==> src/rtl/vram_arb_pkg.sv <==
// Shared types and latency constants for the VRAM arbiter.
package vram_arb_pkg;

  typedef enum logic [0:0] {
    DISPLAY = 1'b0,
    ARB     = 1'b1
  } arb_state_e;

  localparam int VRAM_RD_LAT = 1;
  localparam int ARB_LAT     = 2;
  localparam int STARVE_W    = 16;

endpackage

==> src/rtl/rr_arbiter.sv <==
// Combinational round-robin select: first set req_i at or above ptr_i, wrapping.
module rr_arbiter #(
  parameter int N_REQ = 4,
  parameter int IDX_W = (N_REQ > 1) ? $clog2(N_REQ) : 1
) (
  input  logic [N_REQ-1:0] req_i,
  input  logic [IDX_W-1:0] ptr_i,
  output logic [N_REQ-1:0] gnt_o,
  output logic [IDX_W-1:0] win_o
);

  logic             found;
  logic [IDX_W:0]   sum;
  logic [IDX_W-1:0] idx;

  always_comb begin
    gnt_o = '0;
    win_o = '0;
    found = 1'b0;
    sum   = '0;
    idx   = '0;
    for (int k = 0; k < N_REQ; k++) begin
      sum = {1'b0, ptr_i} + (IDX_W+1)'(k);
      if (sum >= (IDX_W+1)'(N_REQ)) sum = sum - (IDX_W+1)'(N_REQ);
      idx = sum[IDX_W-1:0];
      if (!found && req_i[idx]) begin
        found      = 1'b1;
        gnt_o[idx] = 1'b1;
        win_o      = idx;
      end
    end
  end

endmodule

==> src/rtl/vram_arbiter.sv <==
// VRAM sharing between the renderer (visible lines) and round-robin game logic (vblank).
// Define VRAM_ARB_STATS_EN to add the saturating starve_frames counter output.
//
// state   | meaning
// DISPLAY | renderer reads forwarded, no grants; waits for blank rising edge
// ARB     | requesters served round-robin while blank is high
module vram_arbiter
  import vram_arb_pkg::*;
#(
  parameter int N_REQ  = 4,
  parameter int ADDR_W = 13,
  parameter int DATA_W = 8
) (
  input  logic                    clk,
  input  logic                    reset,
  input  logic                    blank,
  input  logic                    pix_req,
  input  logic [ADDR_W-1:0]       pix_addr,
  output logic                    pix_valid,
  input  logic [N_REQ-1:0]        req,
  input  logic [N_REQ*ADDR_W-1:0] addr,
  input  logic [N_REQ-1:0]        we,
  input  logic [N_REQ*DATA_W-1:0] wdata,
  output logic [N_REQ-1:0]        gnt,
  output logic [N_REQ-1:0]        rvalid,
  output logic                    frame_start,
  output logic [ADDR_W-1:0]       mem_addr,
  output logic                    mem_we,
  output logic [DATA_W-1:0]       mem_wdata,
  input  logic [DATA_W-1:0]       mem_rdata
`ifdef VRAM_ARB_STATS_EN
  ,
  output logic [STARVE_W-1:0]     starve_frames
`endif
);

  localparam int IDX_W = (N_REQ > 1) ? $clog2(N_REQ) : 1;

  arb_state_e       state_q, state_d;
  logic             blank_q, blank_rise, blank_fall;
  logic [IDX_W-1:0] ptr_q, ptr_d, rr_win;
  logic [IDX_W:0]   ptr_inc;
  logic [N_REQ-1:0] rr_gnt;

  logic              acc, acc_we, acc_pix;
  logic [ADDR_W-1:0] acc_addr;
  logic [DATA_W-1:0] acc_wdata;
  logic [N_REQ-1:0]  acc_rd;
  logic              frame_start_d;

  logic [ADDR_W-1:0] mem_addr_q;
  logic              mem_we_q;
  logic [DATA_W-1:0] mem_wdata_q;
  logic              rd_pix_q, pix_valid_q, frame_start_q;
  logic [N_REQ-1:0]  rd_req_q, rvalid_q;

  // mem_rdata goes straight to the clients; this block only tags who owns it.
  logic unused_rdata;
  assign unused_rdata = ^mem_rdata;

  assign blank_rise = blank & ~blank_q;
  assign blank_fall = ~blank & blank_q;

  rr_arbiter #(
    .N_REQ (N_REQ),
    .IDX_W (IDX_W)
  ) u_rr (
    .req_i (req),
    .ptr_i (ptr_q),
    .gnt_o (rr_gnt),
    .win_o (rr_win)
  );

  always_comb begin
    state_d       = state_q;
    ptr_d         = ptr_q;
    gnt           = '0;
    acc           = 1'b0;
    acc_we        = 1'b0;
    acc_pix       = 1'b0;
    acc_addr      = pix_addr;
    acc_wdata     = '0;
    acc_rd        = '0;
    frame_start_d = 1'b0;
    ptr_inc       = {1'b0, rr_win} + (IDX_W+1)'(1);
    if (ptr_inc == (IDX_W+1)'(N_REQ)) ptr_inc = '0;

    case (state_q)
      DISPLAY: begin
        if (pix_req) begin
          acc     = 1'b1;
          acc_pix = 1'b1;
        end
        if (blank_rise) begin
          frame_start_d = 1'b1;
          state_d       = ARB;
        end
      end
      ARB: begin
        if (blank_fall) begin
          state_d = DISPLAY;
        end else if (blank && (|req)) begin
          gnt   = rr_gnt;
          acc   = 1'b1;
          ptr_d = ptr_inc[IDX_W-1:0];
          for (int i = 0; i < N_REQ; i++) begin
            if (rr_gnt[i]) begin
              acc_addr  = addr[i*ADDR_W +: ADDR_W];
              acc_we    = we[i];
              acc_wdata = wdata[i*DATA_W +: DATA_W];
            end
          end
          acc_rd = acc_we ? '0 : rr_gnt;
        end
      end
      default: state_d = DISPLAY;
    endcase
  end

  always_ff @(posedge clk or negedge reset) begin
    if (!reset) begin
      state_q       <= DISPLAY;
      blank_q       <= 1'b1;
      ptr_q         <= '0;
      mem_addr_q    <= '0;
      mem_we_q      <= 1'b0;
      mem_wdata_q   <= '0;
      rd_pix_q      <= 1'b0;
      rd_req_q      <= '0;
      pix_valid_q   <= 1'b0;
      rvalid_q      <= '0;
      frame_start_q <= 1'b0;
    end else begin
      state_q       <= state_d;
      blank_q       <= blank;
      ptr_q         <= ptr_d;
      mem_we_q      <= acc & acc_we;
      if (acc) begin
        mem_addr_q  <= acc_addr;
        mem_wdata_q <= acc_wdata;
      end
      rd_pix_q      <= acc_pix;
      rd_req_q      <= acc_rd;
      pix_valid_q   <= rd_pix_q;
      rvalid_q      <= rd_req_q;
      frame_start_q <= frame_start_d;
    end
  end

  assign mem_addr    = mem_addr_q;
  assign mem_we      = mem_we_q;
  assign mem_wdata   = mem_wdata_q;
  assign pix_valid   = pix_valid_q;
  assign rvalid      = rvalid_q;
  assign frame_start = frame_start_q;

`ifdef VRAM_ARB_STATS_EN
  logic [STARVE_W-1:0] starve_q;

  always_ff @(posedge clk or negedge reset) begin
    if (!reset) begin
      starve_q <= '0;
    end else if (blank_fall && (|req) && (starve_q != '1)) begin
      starve_q <= starve_q + STARVE_W'(1);
    end
  end

  assign starve_frames = starve_q;
`endif

endmodule

==> config.mk <==
export PLATFORM = asap7
export DESIGN_NAME = vram_arbiter
export DESIGN_NICKNAME = d
export VERILOG_FILES = /design/src/rtl/vram_arb_pkg.sv /design/src/rtl/rr_arbiter.sv /design/src/rtl/vram_arbiter.sv
export SDC_FILE = /design/constraint.sdc
export NUM_CORES = 1
export LEC_CHECK = 0
export BUFFER_PORTS_ARGS = -buffer_cell BUFx2_ASAP7_75t_R
export CAP_MARGIN = 0
export CORE_AREA = 2.5 2.5 13.6 11.6
export CORNER = TC
export DETAILED_ROUTE_END_ITERATION = 8
export DIE_AREA = 0 0 16.1 14.1
export PLACE_DENSITY = 0.75
export SLEW_MARGIN = 10
export SYNTH_ARGS = -nofsm -noshare
export SYNTH_HDL_FRONTEND = slang
export SYNTH_HIERARCHICAL = 1
export SYNTH_MINIMUM_KEEP_SIZE = 0
export SYNTH_SLANG_ARGS = --single-unit
==> constraint.sdc <==
# times in ps, capacitances in fF
create_clock -name clk -period 740 [get_ports clk]
set_input_delay 37 -clock clk [delete_from_list [all_inputs] [get_ports clk]]
set_output_delay 37 -clock clk [all_outputs]
set_load 10 [all_outputs]
==> results of run 1 <==
==> per-layer routing <==
layer / routed length [um] / track usage (%)
M2: 413 / 12.4
M3: 551 / 12.3
M4: 207 / 4.57
M5: 153 / 4.56
M6: 0 / 0
M7: 0 / 0
==> worst paths after layout <==
kind	slack, ps	depth (start not counted)	from	endpoint
setup / recovery	274	7	ptr_q[1]	rd_req_q[0]
setup reg to reg	274	7	ptr_q[1]	rd_req_q[0]
hold reg to reg	45	1	rd_req_q[0]	rvalid[0]
min in group asynchronous	4	1	reset	mem_wdata[1]
hold / removal	3	2	blank	blank_q
max in group asynchronous	653	1	reset	blank_q
==> where the power goes <==
group	switching [mW]	internal, mW
registers	0.00581	0.0666
logic	0.123	0.0844
clock network	0.0216	0.0143
total	0.150	0.165
==> state kept, by name, indices dropped and copies added (netlist names), 2 cells and up <==
signal     cells
ptr_q          2
mem_addr      13
mem_wdata      8
rd_req_q       4
rvalid         4
==> cells in the final DEF, fill, tap and decap left out, types with 5 or more instances in the layout <==
| cell type | count |
|---|---|
| AO221x1 | 14 |
| NAND2x1 | 17 |
| OA21x2 | 28 |
| INVx1 | 84 |
| AOI211x1 | 14 |
| BUFx2 | 142 |
| AOI21x1 | 16 |
| OA211x2 | 30 |
| TIEHIx1 | 37 |
| AND2x2 | 8 |
| AO21x1 | 43 |
| AND3x1 | 24 |
| DFFASRHQNx1 | 37 |
| BUFx4 | 5 |
==> worst register-to-register path, delay by kind of cell, from the launching register on <==
| family | cells | stage delay, ps |
|---|---|---|
| flip-flops | 1 | 57 |
| AND/OR/NAND/NOR | 2 | 66 |
| buffers and inverters | 2 | 159 |
| AO/OA/AOI/OAI | 3 | 167 |
==> area by class of cell <==
cell class / instances / area, um^2 / share of cell area (%)
Multi-Input combinational cell: 208 / 22.7 / 41.1
Inverter: 86 / 3.88 / 7.03
Timing Repair Buffer: 142 / 10.4 / 18.8
Tie cell: 37 / 1.62 / 2.93
Sequential cell: 37 / 14.0 / 25.4
Clock inverter: 3 / 0.262 / 0.476
Tap cell: 64 / 1.87 / 3.38
Clock buffer: 5 / 0.510 / 0.925
==> stage by stage <==
step	instances	setup WS (ps)	instance area, um^2	util (%)
global route	582	259	55.2	58.0
global placement	572	300	54.3	57.0
finish	582	274	55.2	58.0
floorplan	396	419	44.8	-
CTS	582	289	55.2	58.0
detailed placement	572	293	54.3	57.0
==> cell families after synthesis <==
group	count (synthesis)	share of synthesized area, %
adders and majority gates	1	0.304
AOI/OAI and AO/OA	152	40.6
DFF	37	32.5
and+or+nand+nor	54	11.2
other	1	0.101
buffers and inverters	114	15.0
xor gates and xnor gates	1	0.371
==> repair_timing <==
item,4_1_cts,5_1_grt
gates resized for setup,0,0
hold endpoints to repair,2,0
hold buffers,2,0
==> impl_metrics.ini, run 1 <==
[run_status]
status = finished, final reports clean

[sta]
period_needed_ps = 466
slew_violations = 0
layout_worst_path_cycle_share_pct = 63.0
fin_tns_setup_ps = 0
setup_viol = 0
rsz0062_at_grt = no
fin_skew_ps = 3.58
hold_ws_ps = 2.73
tightest_slew_ps = 220
max_freq_mhz = 2150
hold_viol = 0
maxSlewHeadroom_pct = 31.3

[die]
rows = 32
io_pins = 149
die_h_um = 14.1
start_util_pct = 45.4
die_w_um = 16.1
dieArea_um2 = 227
coreArea_um2 = 95.2

[clock_network]
cts_tree = built
clk_pin_slew_ps = 24
cts.htree.levels = 2
cts.path.max_buffers = 2
cts_setup_buffers = 0
cts_sinks = 37
clk_latency_ps = 56
root_buffer = BUFx4
numCtsBuffers = 5

[logic_synthesis]
ys_seq_area_share_pct = 32.5
yosys_warnings = 33
synth_area_leaders = DFFASRHQNx1, AO21x1, INVx1
synthTopCellsByCount = INVx1, AO21x1, DFFASRHQNx1
avgSynthCellArea_um2 = 0.120
synth_top_area_share_pct = 32.5
syn_inst = 360
synth_most_common_cell = INVx1
synth.distinct_cells = 32
async_flop_share_pct = 100
syn_area_um2 = 43.2
synthFlopType = DFFASRHQNx1
synth_top_cell_by_area = DFFASRHQNx1
synth-seq-cells = 37

[cells_and_area]
syn_to_final_growth_pct = 27.7
fin_nets = 634
drive_above_1_share_pct = 43.2
nFillCells = 568
diodes = 0

[route]
detail_route.wl_per_cell_um = 2.28
via_count = 3956
wirelength_mm = 1.33
drcViolationCount = 0
postRouteAntennaNets = 0
firstDrtPassIters = 4
drt-initial-drc-count = 153
via_per_inst = 6.80

[critical_path]
crit_top_cell = INVx1
crit_type = flip-flop to flip-flop
cp_top_family = compound AO/OA/AOI/OAI gates
cp_max_fo = 52
worstSetupEndpointType = flip-flop
crit_required_ps = 779
crit_buf_inv = 2
slowest_delay_ps = 97
cp_slowest_cell = OA211x2
setup.worst_path.start_class = flip-flop
cp.arrival_ps = 505
critical_path.cell_chain = INVx1 > AO21x1 > OA211x2 > INVx1 > AND3x1 > OA31x2 > AND2x2

[grt]
grt_overflow = 0
grt_pass1_vias = 3781
grt_max_degree = 53
grt_pass1_wl_mm = 1.98
grt_util_all_layers_pct = 6.81

[run]
max_cap_viol_count = 0

[power_and_ir_drop]
peakVddDrop_mv = 2.12
power_density_nw_per_um2 = 5720
finalPower_uw = 316
leakagePower_nw = 37.7

[placement]
place_congestion = 0.568
portBuffers = 140
dp_hpwl_mm = 1.04

[worst_hold_path]
min-delay-path-class = input pin to flip-flop
No activity file was read; power rests on OpenSTA's default activity.
==> run 2, diff against run 1 <==
- ABC_AREA: not set -> 1
- CORE_AREA: 2.5 2.5 13.6 11.6 -> 2.5 2.5 15.2 12.9
- DIE_AREA: 0 0 16.1 14.1 -> 0 0 17.7 15.4
- PLACE_DENSITY: 0.75 -> 0.72
- clock period: 740 -> 470 ps (I/O delays scaled with it)
==> run 2 against run 1 <==
Hold slack got worse by 0.91 ps. Worst setup slack worse by 250 ps. Largest power group unchanged. Clock skew is 1.0 ps lower. Die area increased by 20%. Cell count up 25%. Largest cell class unchanged. Non-clock buffer count up 31. Register-to-register slack got worse by 240 ps. Final area grew 30%. Sequential power is 73% higher. Core utilization is 1.4 points lower. Critical path type is now flip-flop to output port.
==> impl_metrics.ini, run 2 <==
[run_status]
status = finished, final reports clean

[route]
via_per_inst = 6.27
wirelength_mm = 1.62
postRouteAntennaNets = 0
wl_m4_um = 207
drcViolationCount = 0
wl_m2_um = 619
firstDrtPassIters = 4
via_count = 4577
detail_route.wl_per_cell_um = 2.21
wl_m3_um = 646
drt-initial-drc-count = 55

[logic_synthesis]
synth_top_area_share_pct = 24.8
synthTopCellsByCount = INVx1, NAND2x1, AOI21x1
ys_seq_area_share_pct = 24.8
synth_most_common_cell = INVx1
synth_comb_area_leader = compound AO/OA/AOI/OAI gates
avgSynthCellArea_um2 = 0.121
async_flop_share_pct = 100
synth.distinct_cells = 32
synthFlopType = DFFASRHQNx1
synth_top_cell_by_area = DFFASRHQNx1
syn_area_um2 = 56.5
synth-xor-area-share_pct = 0.851
yosys.area_share.adder_pct = 0.232
syn_inst = 467
synth_area_leaders = DFFASRHQNx1, AOI21x1, OAI21x1
yosys_warnings = 33
synth-simple-area-share_pct = 27.4
synth-seq-cells = 37
synth-compound-area-share_pct = 31.7

[clock_network]
clk_pin_slew_ps = 24
clk_latency_ps = 56
numCtsBuffers = 5
root_buffer = BUFx4
cts.path.max_buffers = 2
cts_tree = built
cts.htree.levels = 2
cts_sinks = 37

[sta]
fin_tns_setup_ps = 0
slew_violations = 0
layout_worst_path_cycle_share_pct = 95.7
fin_skew_ps = 2.53
setup_viol = 0
hold_viol = 0
fin_ws_ps = 20.4
tightest_slew_ps = 179
max_freq_mhz = 2220
maxSlewHeadroom_pct = 44.0
period_needed_ps = 450

[power_and_ir_drop]
p_sw_share_pct = 59.0
leakagePower_nw = 49.7
internal_power_uw = 474
clock_power_share_pct = 6.2
p_switching_uw = 683
seq_power_share_pct = 10.8
comb_power_share_pct = 83.0
peakVddDrop_mv = 5.03
power_density_nw_per_um2 = 16200

[grt]
grt_pass1_wl_mm = 2.41
grt_util_all_layers_pct = 6.85
grt_max_degree = 38
grt_pass1_vias = 4295
grt_overflow = 0

[die]
dieArea_um2 = 273
rows = 37
die_w_um = 17.7
io_pins = 149
start_util_pct = 44.8
die_h_um = 15.4
coreArea_um2 = 126

[critical_path]
setup.worst_path.start_class = flip-flop
cp.arrival_ps = 426
crit_required_ps = 447
rr_worst_depth = 15
crit_type = flip-flop to output port
worstSetupEndpointType = output port
ff2ff_setup_slack_ps = 36
cp_max_fo = 12

[cells_and_area]
fin_nets = 772
design_area_um2 = 71.5
final_common_cell = BUFx2
drive_above_1_share_pct = 35.8
largest_register_ffs = 13
layout.cells.non_filler = 730
diodes = 0
syn_to_final_growth_pct = 26.4
final_cell_mix = BUFx2, INVx1, NAND2x1
nFillCells = 707

[worst_hold_path]
holdPathStages = 5
min-delay-path-class = input pin to flip-flop

[placement]
place_ws_ps = 2.42
dpl_cell_area_um2 = 68.3
dp_hpwl_mm = 1.30
dp_cells = 701
portBuffers = 140
place_congestion = 0.567

[run]
max_cap_viol_count = 0
-- run 2: layout make-up --
class                      count  area (um^2)  share of cell area, %
clock buffer                   8        0.991                   1.39
inverter                      97         5.10                   7.14
multi-input combinational    304         34.2                   47.8
sequential                    37         14.0                   19.6
tap                           74         2.16                   3.02
tie                           37         1.62                   2.26
timing repair buffer         173         13.4                   18.8
-- run 2: repair_timing --
item	in CTS	in global routing
hold endpoints to repair	27	0
gates cloned	0	2
pin swaps	1	5
endpoints found under the setup margin	3	3
setup buffers	0	7
gates resized for setup	7	13
hold buffers	12	0
-- run 2: cells by family (layout without fill, tap and decap cells) --
group | after synthesis | in the layout
adders and majority gates | 1 | 1
and+or+nand+nor | 150 | 150
buffers and inverters | 125 | 278
DFF | 37 | 37
AOI/OAI and AO/OA | 150 | 150
other | 1 | 37
xor gates and xnor gates | 3 | 3
-- run 2: metrics by stage --
step	utilization, %	hold WS [ps]	power (mW)
after floorplan	-	-3.17	0.944
after global placement	54.1	36.3	1.03
after CTS	55.7	2.34	1.11
after global routing	56.6	1.35	1.21
final	56.6	1.82	1.16
after detailed placement	54.1	36.9	1.04
-- run 2: worst paths after layout --
check / start / to
worst min-delay path: addr[48] / mem_addr[9]
worst max register to register: ptr_q[0] / mem_addr[1]
worst min register to register: rd_req_q[1] / rvalid[1]
max in group asynchronous: reset / blank_q
min in group asynchronous: reset / mem_addr[0]
worst max-delay path: ptr_q[0] / gnt[2]
-- run 2: critical path, stage by stage (launching register included) --
cell and delay, ps:
DFFASRHQNx1 63, INVx2 25, BUFx6f 27, AOI21x1 19, NAND2x1 20, OAI21x1 30
NOR2x2 32, NAND3x1 17, NAND3x1 31, BUFx10 36, NAND2x1 15, INVx1 18
BUFx4f 28
-- run 2: per-layer routing --
layer	share of wire (%)	GRT usage, %	up-vias
M7	0	0	-
M6	0.062	0	2
M5	8.7	3.93	6
M4	13	3.77	89
M3	40	11.3	314
M2	38	15.0	2362
M1	-	-	1804
-- run 2: power groups by stage --
| stage | clock (mW) | sequential [mW] | combinational (mW) |
|---|---|---|---|
| floorplan | 0 | 0.126 | 0.817 |
| global placement | 0 | 0.127 | 0.901 |
| detailed placement | 0 | 0.127 | 0.911 |
| CTS | 0.0715 | 0.125 | 0.917 |
| global route | 0.0746 | 0.127 | 1.01 |
| finish | 0.0715 | 0.125 | 0.960 |
==> run 3, diff against run 2 <==
- CELL_PAD_IN_SITES_DETAIL_PLACEMENT: not set -> 0
- CELL_PAD_IN_SITES_GLOBAL_PLACEMENT: not set -> 1
- CORE_AREA: 2.5 2.5 15.2 12.9 -> 2.5 2.5 15.9 13.5
- DIE_AREA: 0 0 17.7 15.4 -> 0 0 18.4 16
- PLACE_DENSITY: 0.72 -> not set
- PLACE_DENSITY_LB_ADDON: not set -> 0.1
==> run 3 against run 2 <==
Hold slack worse by 0.79 ps. Final area increased by 0.49%. Power fell by 0.40%. Sequential share of layout area fell by 0.096 points. Via count is 2.3% lower. Non-clock buffer count increased by 3. Wire length rose by 0.37%. First-iteration DRC count up 55%. Combinational power grew 0.8%. Critical path depth did not move. Largest power group unchanged.
==> impl_metrics.ini, run 3 (synthesis gave the netlist of run 2 again) <==
[clock_network]
cts_sinks = 37
root_buffer = BUFx4
numCtsBuffers = 5
cts.path.max_buffers = 2
clk_latency_ps = 57
cts.htree.levels = 2
clk_pin_slew_ps = 25
cts_tree = built

[run_status]
status = finished, final reports clean

[route]
wl_m4_um = 182
wl_m2_um = 634
drt-initial-drc-count = 85
drcViolationCount = 0
postRouteAntennaNets = 0
top_layer_used = M5
via_count = 4473
detail_route.wl_per_cell_um = 2.19
wirelength_mm = 1.62
via_per_inst = 6.05
firstDrtPassIters = 3
wl_m3_um = 686

[placement]
dpl_cell_area_um2 = 68.5
portBuffers = 140
dp_hpwl_mm = 1.32
place_congestion = 0.571

[sta]
tightest_slew_ps = 185
period_needed_ps = 454
max_freq_mhz = 2200
slew_violations = 0
hold_viol = 0
fin_tns_setup_ps = 0
rsz0062_at_grt = yes
hold_ws_ps = 1.03
fin_skew_ps = 3.48
layout_worst_path_cycle_share_pct = 96.7
setup_viol = 0
maxSlewHeadroom_pct = 42.3

[die]
dieArea_um2 = 294
rows = 40
io_pins = 149
coreArea_um2 = 144
die_h_um = 16
start_util_pct = 39.3
die_w_um = 18.4

[critical_path]
crit_required_ps = 447
cp.arrival_ps = 431
setup.worst_path.start_class = flip-flop
reg2reg_to = mem_we
worstSetupEndpointType = output port
cp_max_fo = 10
ff2ff_setup_slack_ps = 24
crit_type = flip-flop to output port
r2r-start = ptr_q[0]
rr_worst_depth = 15

[grt]
grt_pass1_wl_mm = 2.43
grt_overflow = 0
grt_pass1_vias = 4344
grt_max_degree = 38
grt_util_all_layers_pct = 6.50

[cells_and_area]
drive_above_1_share_pct = 36.4
nFillCells = 850
syn_to_final_growth_pct = 27.1
final_cell_mix = BUFx2, INVx1, NAND2x1
design_area_um2 = 71.8
final_common_cell = BUFx2
largest_register_ffs = 13
fin_util_pct = 49.9
diodes = 0
fin_nets = 775

[power_and_ir_drop]
peakVddDrop_mv = 5.39
power_density_nw_per_um2 = 16000
leakagePower_nw = 49.7

[worst_hold_path]
min-delay-path-class = input pin to flip-flop
holdPathEnd = mem_addr[5]
min-delay-start = addr[44]
holdPathStages = 5

[run]
max_cap_viol_count = 0
## run 3: cell types whose count changed in the layout (fill, tap and decap cells not counted)
cell	before	now
BUFx2	150	152
BUFx6f	3	2
INVx6	7	8
BUFx4f	1	2
INVx3	2	5
NAND2x2	7	8
INVx2	6	5
NOR3x1	14	13
NAND2x1	65	64
NOR3x2	0	1
BUFx10	4	2
## run 3: critical path, cell delays in order (launching register included)
cell and delay (ps):
DFFASRHQNx1 64, INVx2 23, BUFx4f 29, XNOR2x2 48, NAND2x1 19, NAND2x1 19
OAI21x1 26, NAND2x1 17, NAND3x1 28, BUFx6f 32, NAND2x1 15, INVx1 18
BUFx4f 28
## run 3: report_power, final
part,internal [mW],leakage (nW),total [mW],switching (mW)
clock,0.0226,0.904,0.0584,0.0358
sequential,0.116,6.12,0.125,0.00857
combinational,0.321,42.6,0.968,0.647
## run 3: layer usage
metal | track usage (%) | vias to the layer above
M1 | - | 1808
M2 | 13.7 | 2338
M3 | 11.6 | 237
M4 | 3.70 | 90
M5 | 3.00 | 0
M6 | 0 | 0
M7 | 0 | -
## run 3: area by class of cell
class | count | area, um^2 | share of cell area, %
clock buffer | 5 | 0.510 | 0.710
clock inverter | 3 | 0.262 | 0.365
inverter | 97 | 5.12 | 7.12
multi-input combinational | 304 | 34.4 | 47.8
sequential | 37 | 14.0 | 19.5
tap | 80 | 2.33 | 3.25
tie | 37 | 1.62 | 2.25
timing repair buffer | 176 | 13.6 | 19.0
## run 3: worst max-delay path by stage
stage	start	to	slack (ps)
6_report	ptr_q[0]	gnt[1]	16
4_1_cts	ptr_q[0]	gnt[1]	-2
2_1_floorplan	ptr_q[0]	mem_addr[0]	68
3_3_place_gp	ptr_q[0]	mem_addr[0]	15
5_1_grt	ptr_q[0]	gnt[1]	-6
3_5_place_dp	ptr_q[0]	mem_addr[12]	12
## run 3: what timing repair did
item,CTS,global route
gates cloned,1,1
hold buffers,15,0
setup endpoints to repair,3,3
hold endpoints to repair,45,0
pin swaps,0,7
resized for setup,10,8
setup buffers,1,6
## run 3: stage by stage
step	std cells	setup slack, ps	power (mW)
after floorplan	503	68.0	0.944
after global placement	707	15.4	1.04
after detailed placement	707	11.9	1.05
after CTS	732	-1.77	1.13
after global routing	739	-5.84	1.21
final	739	15.5	1.15
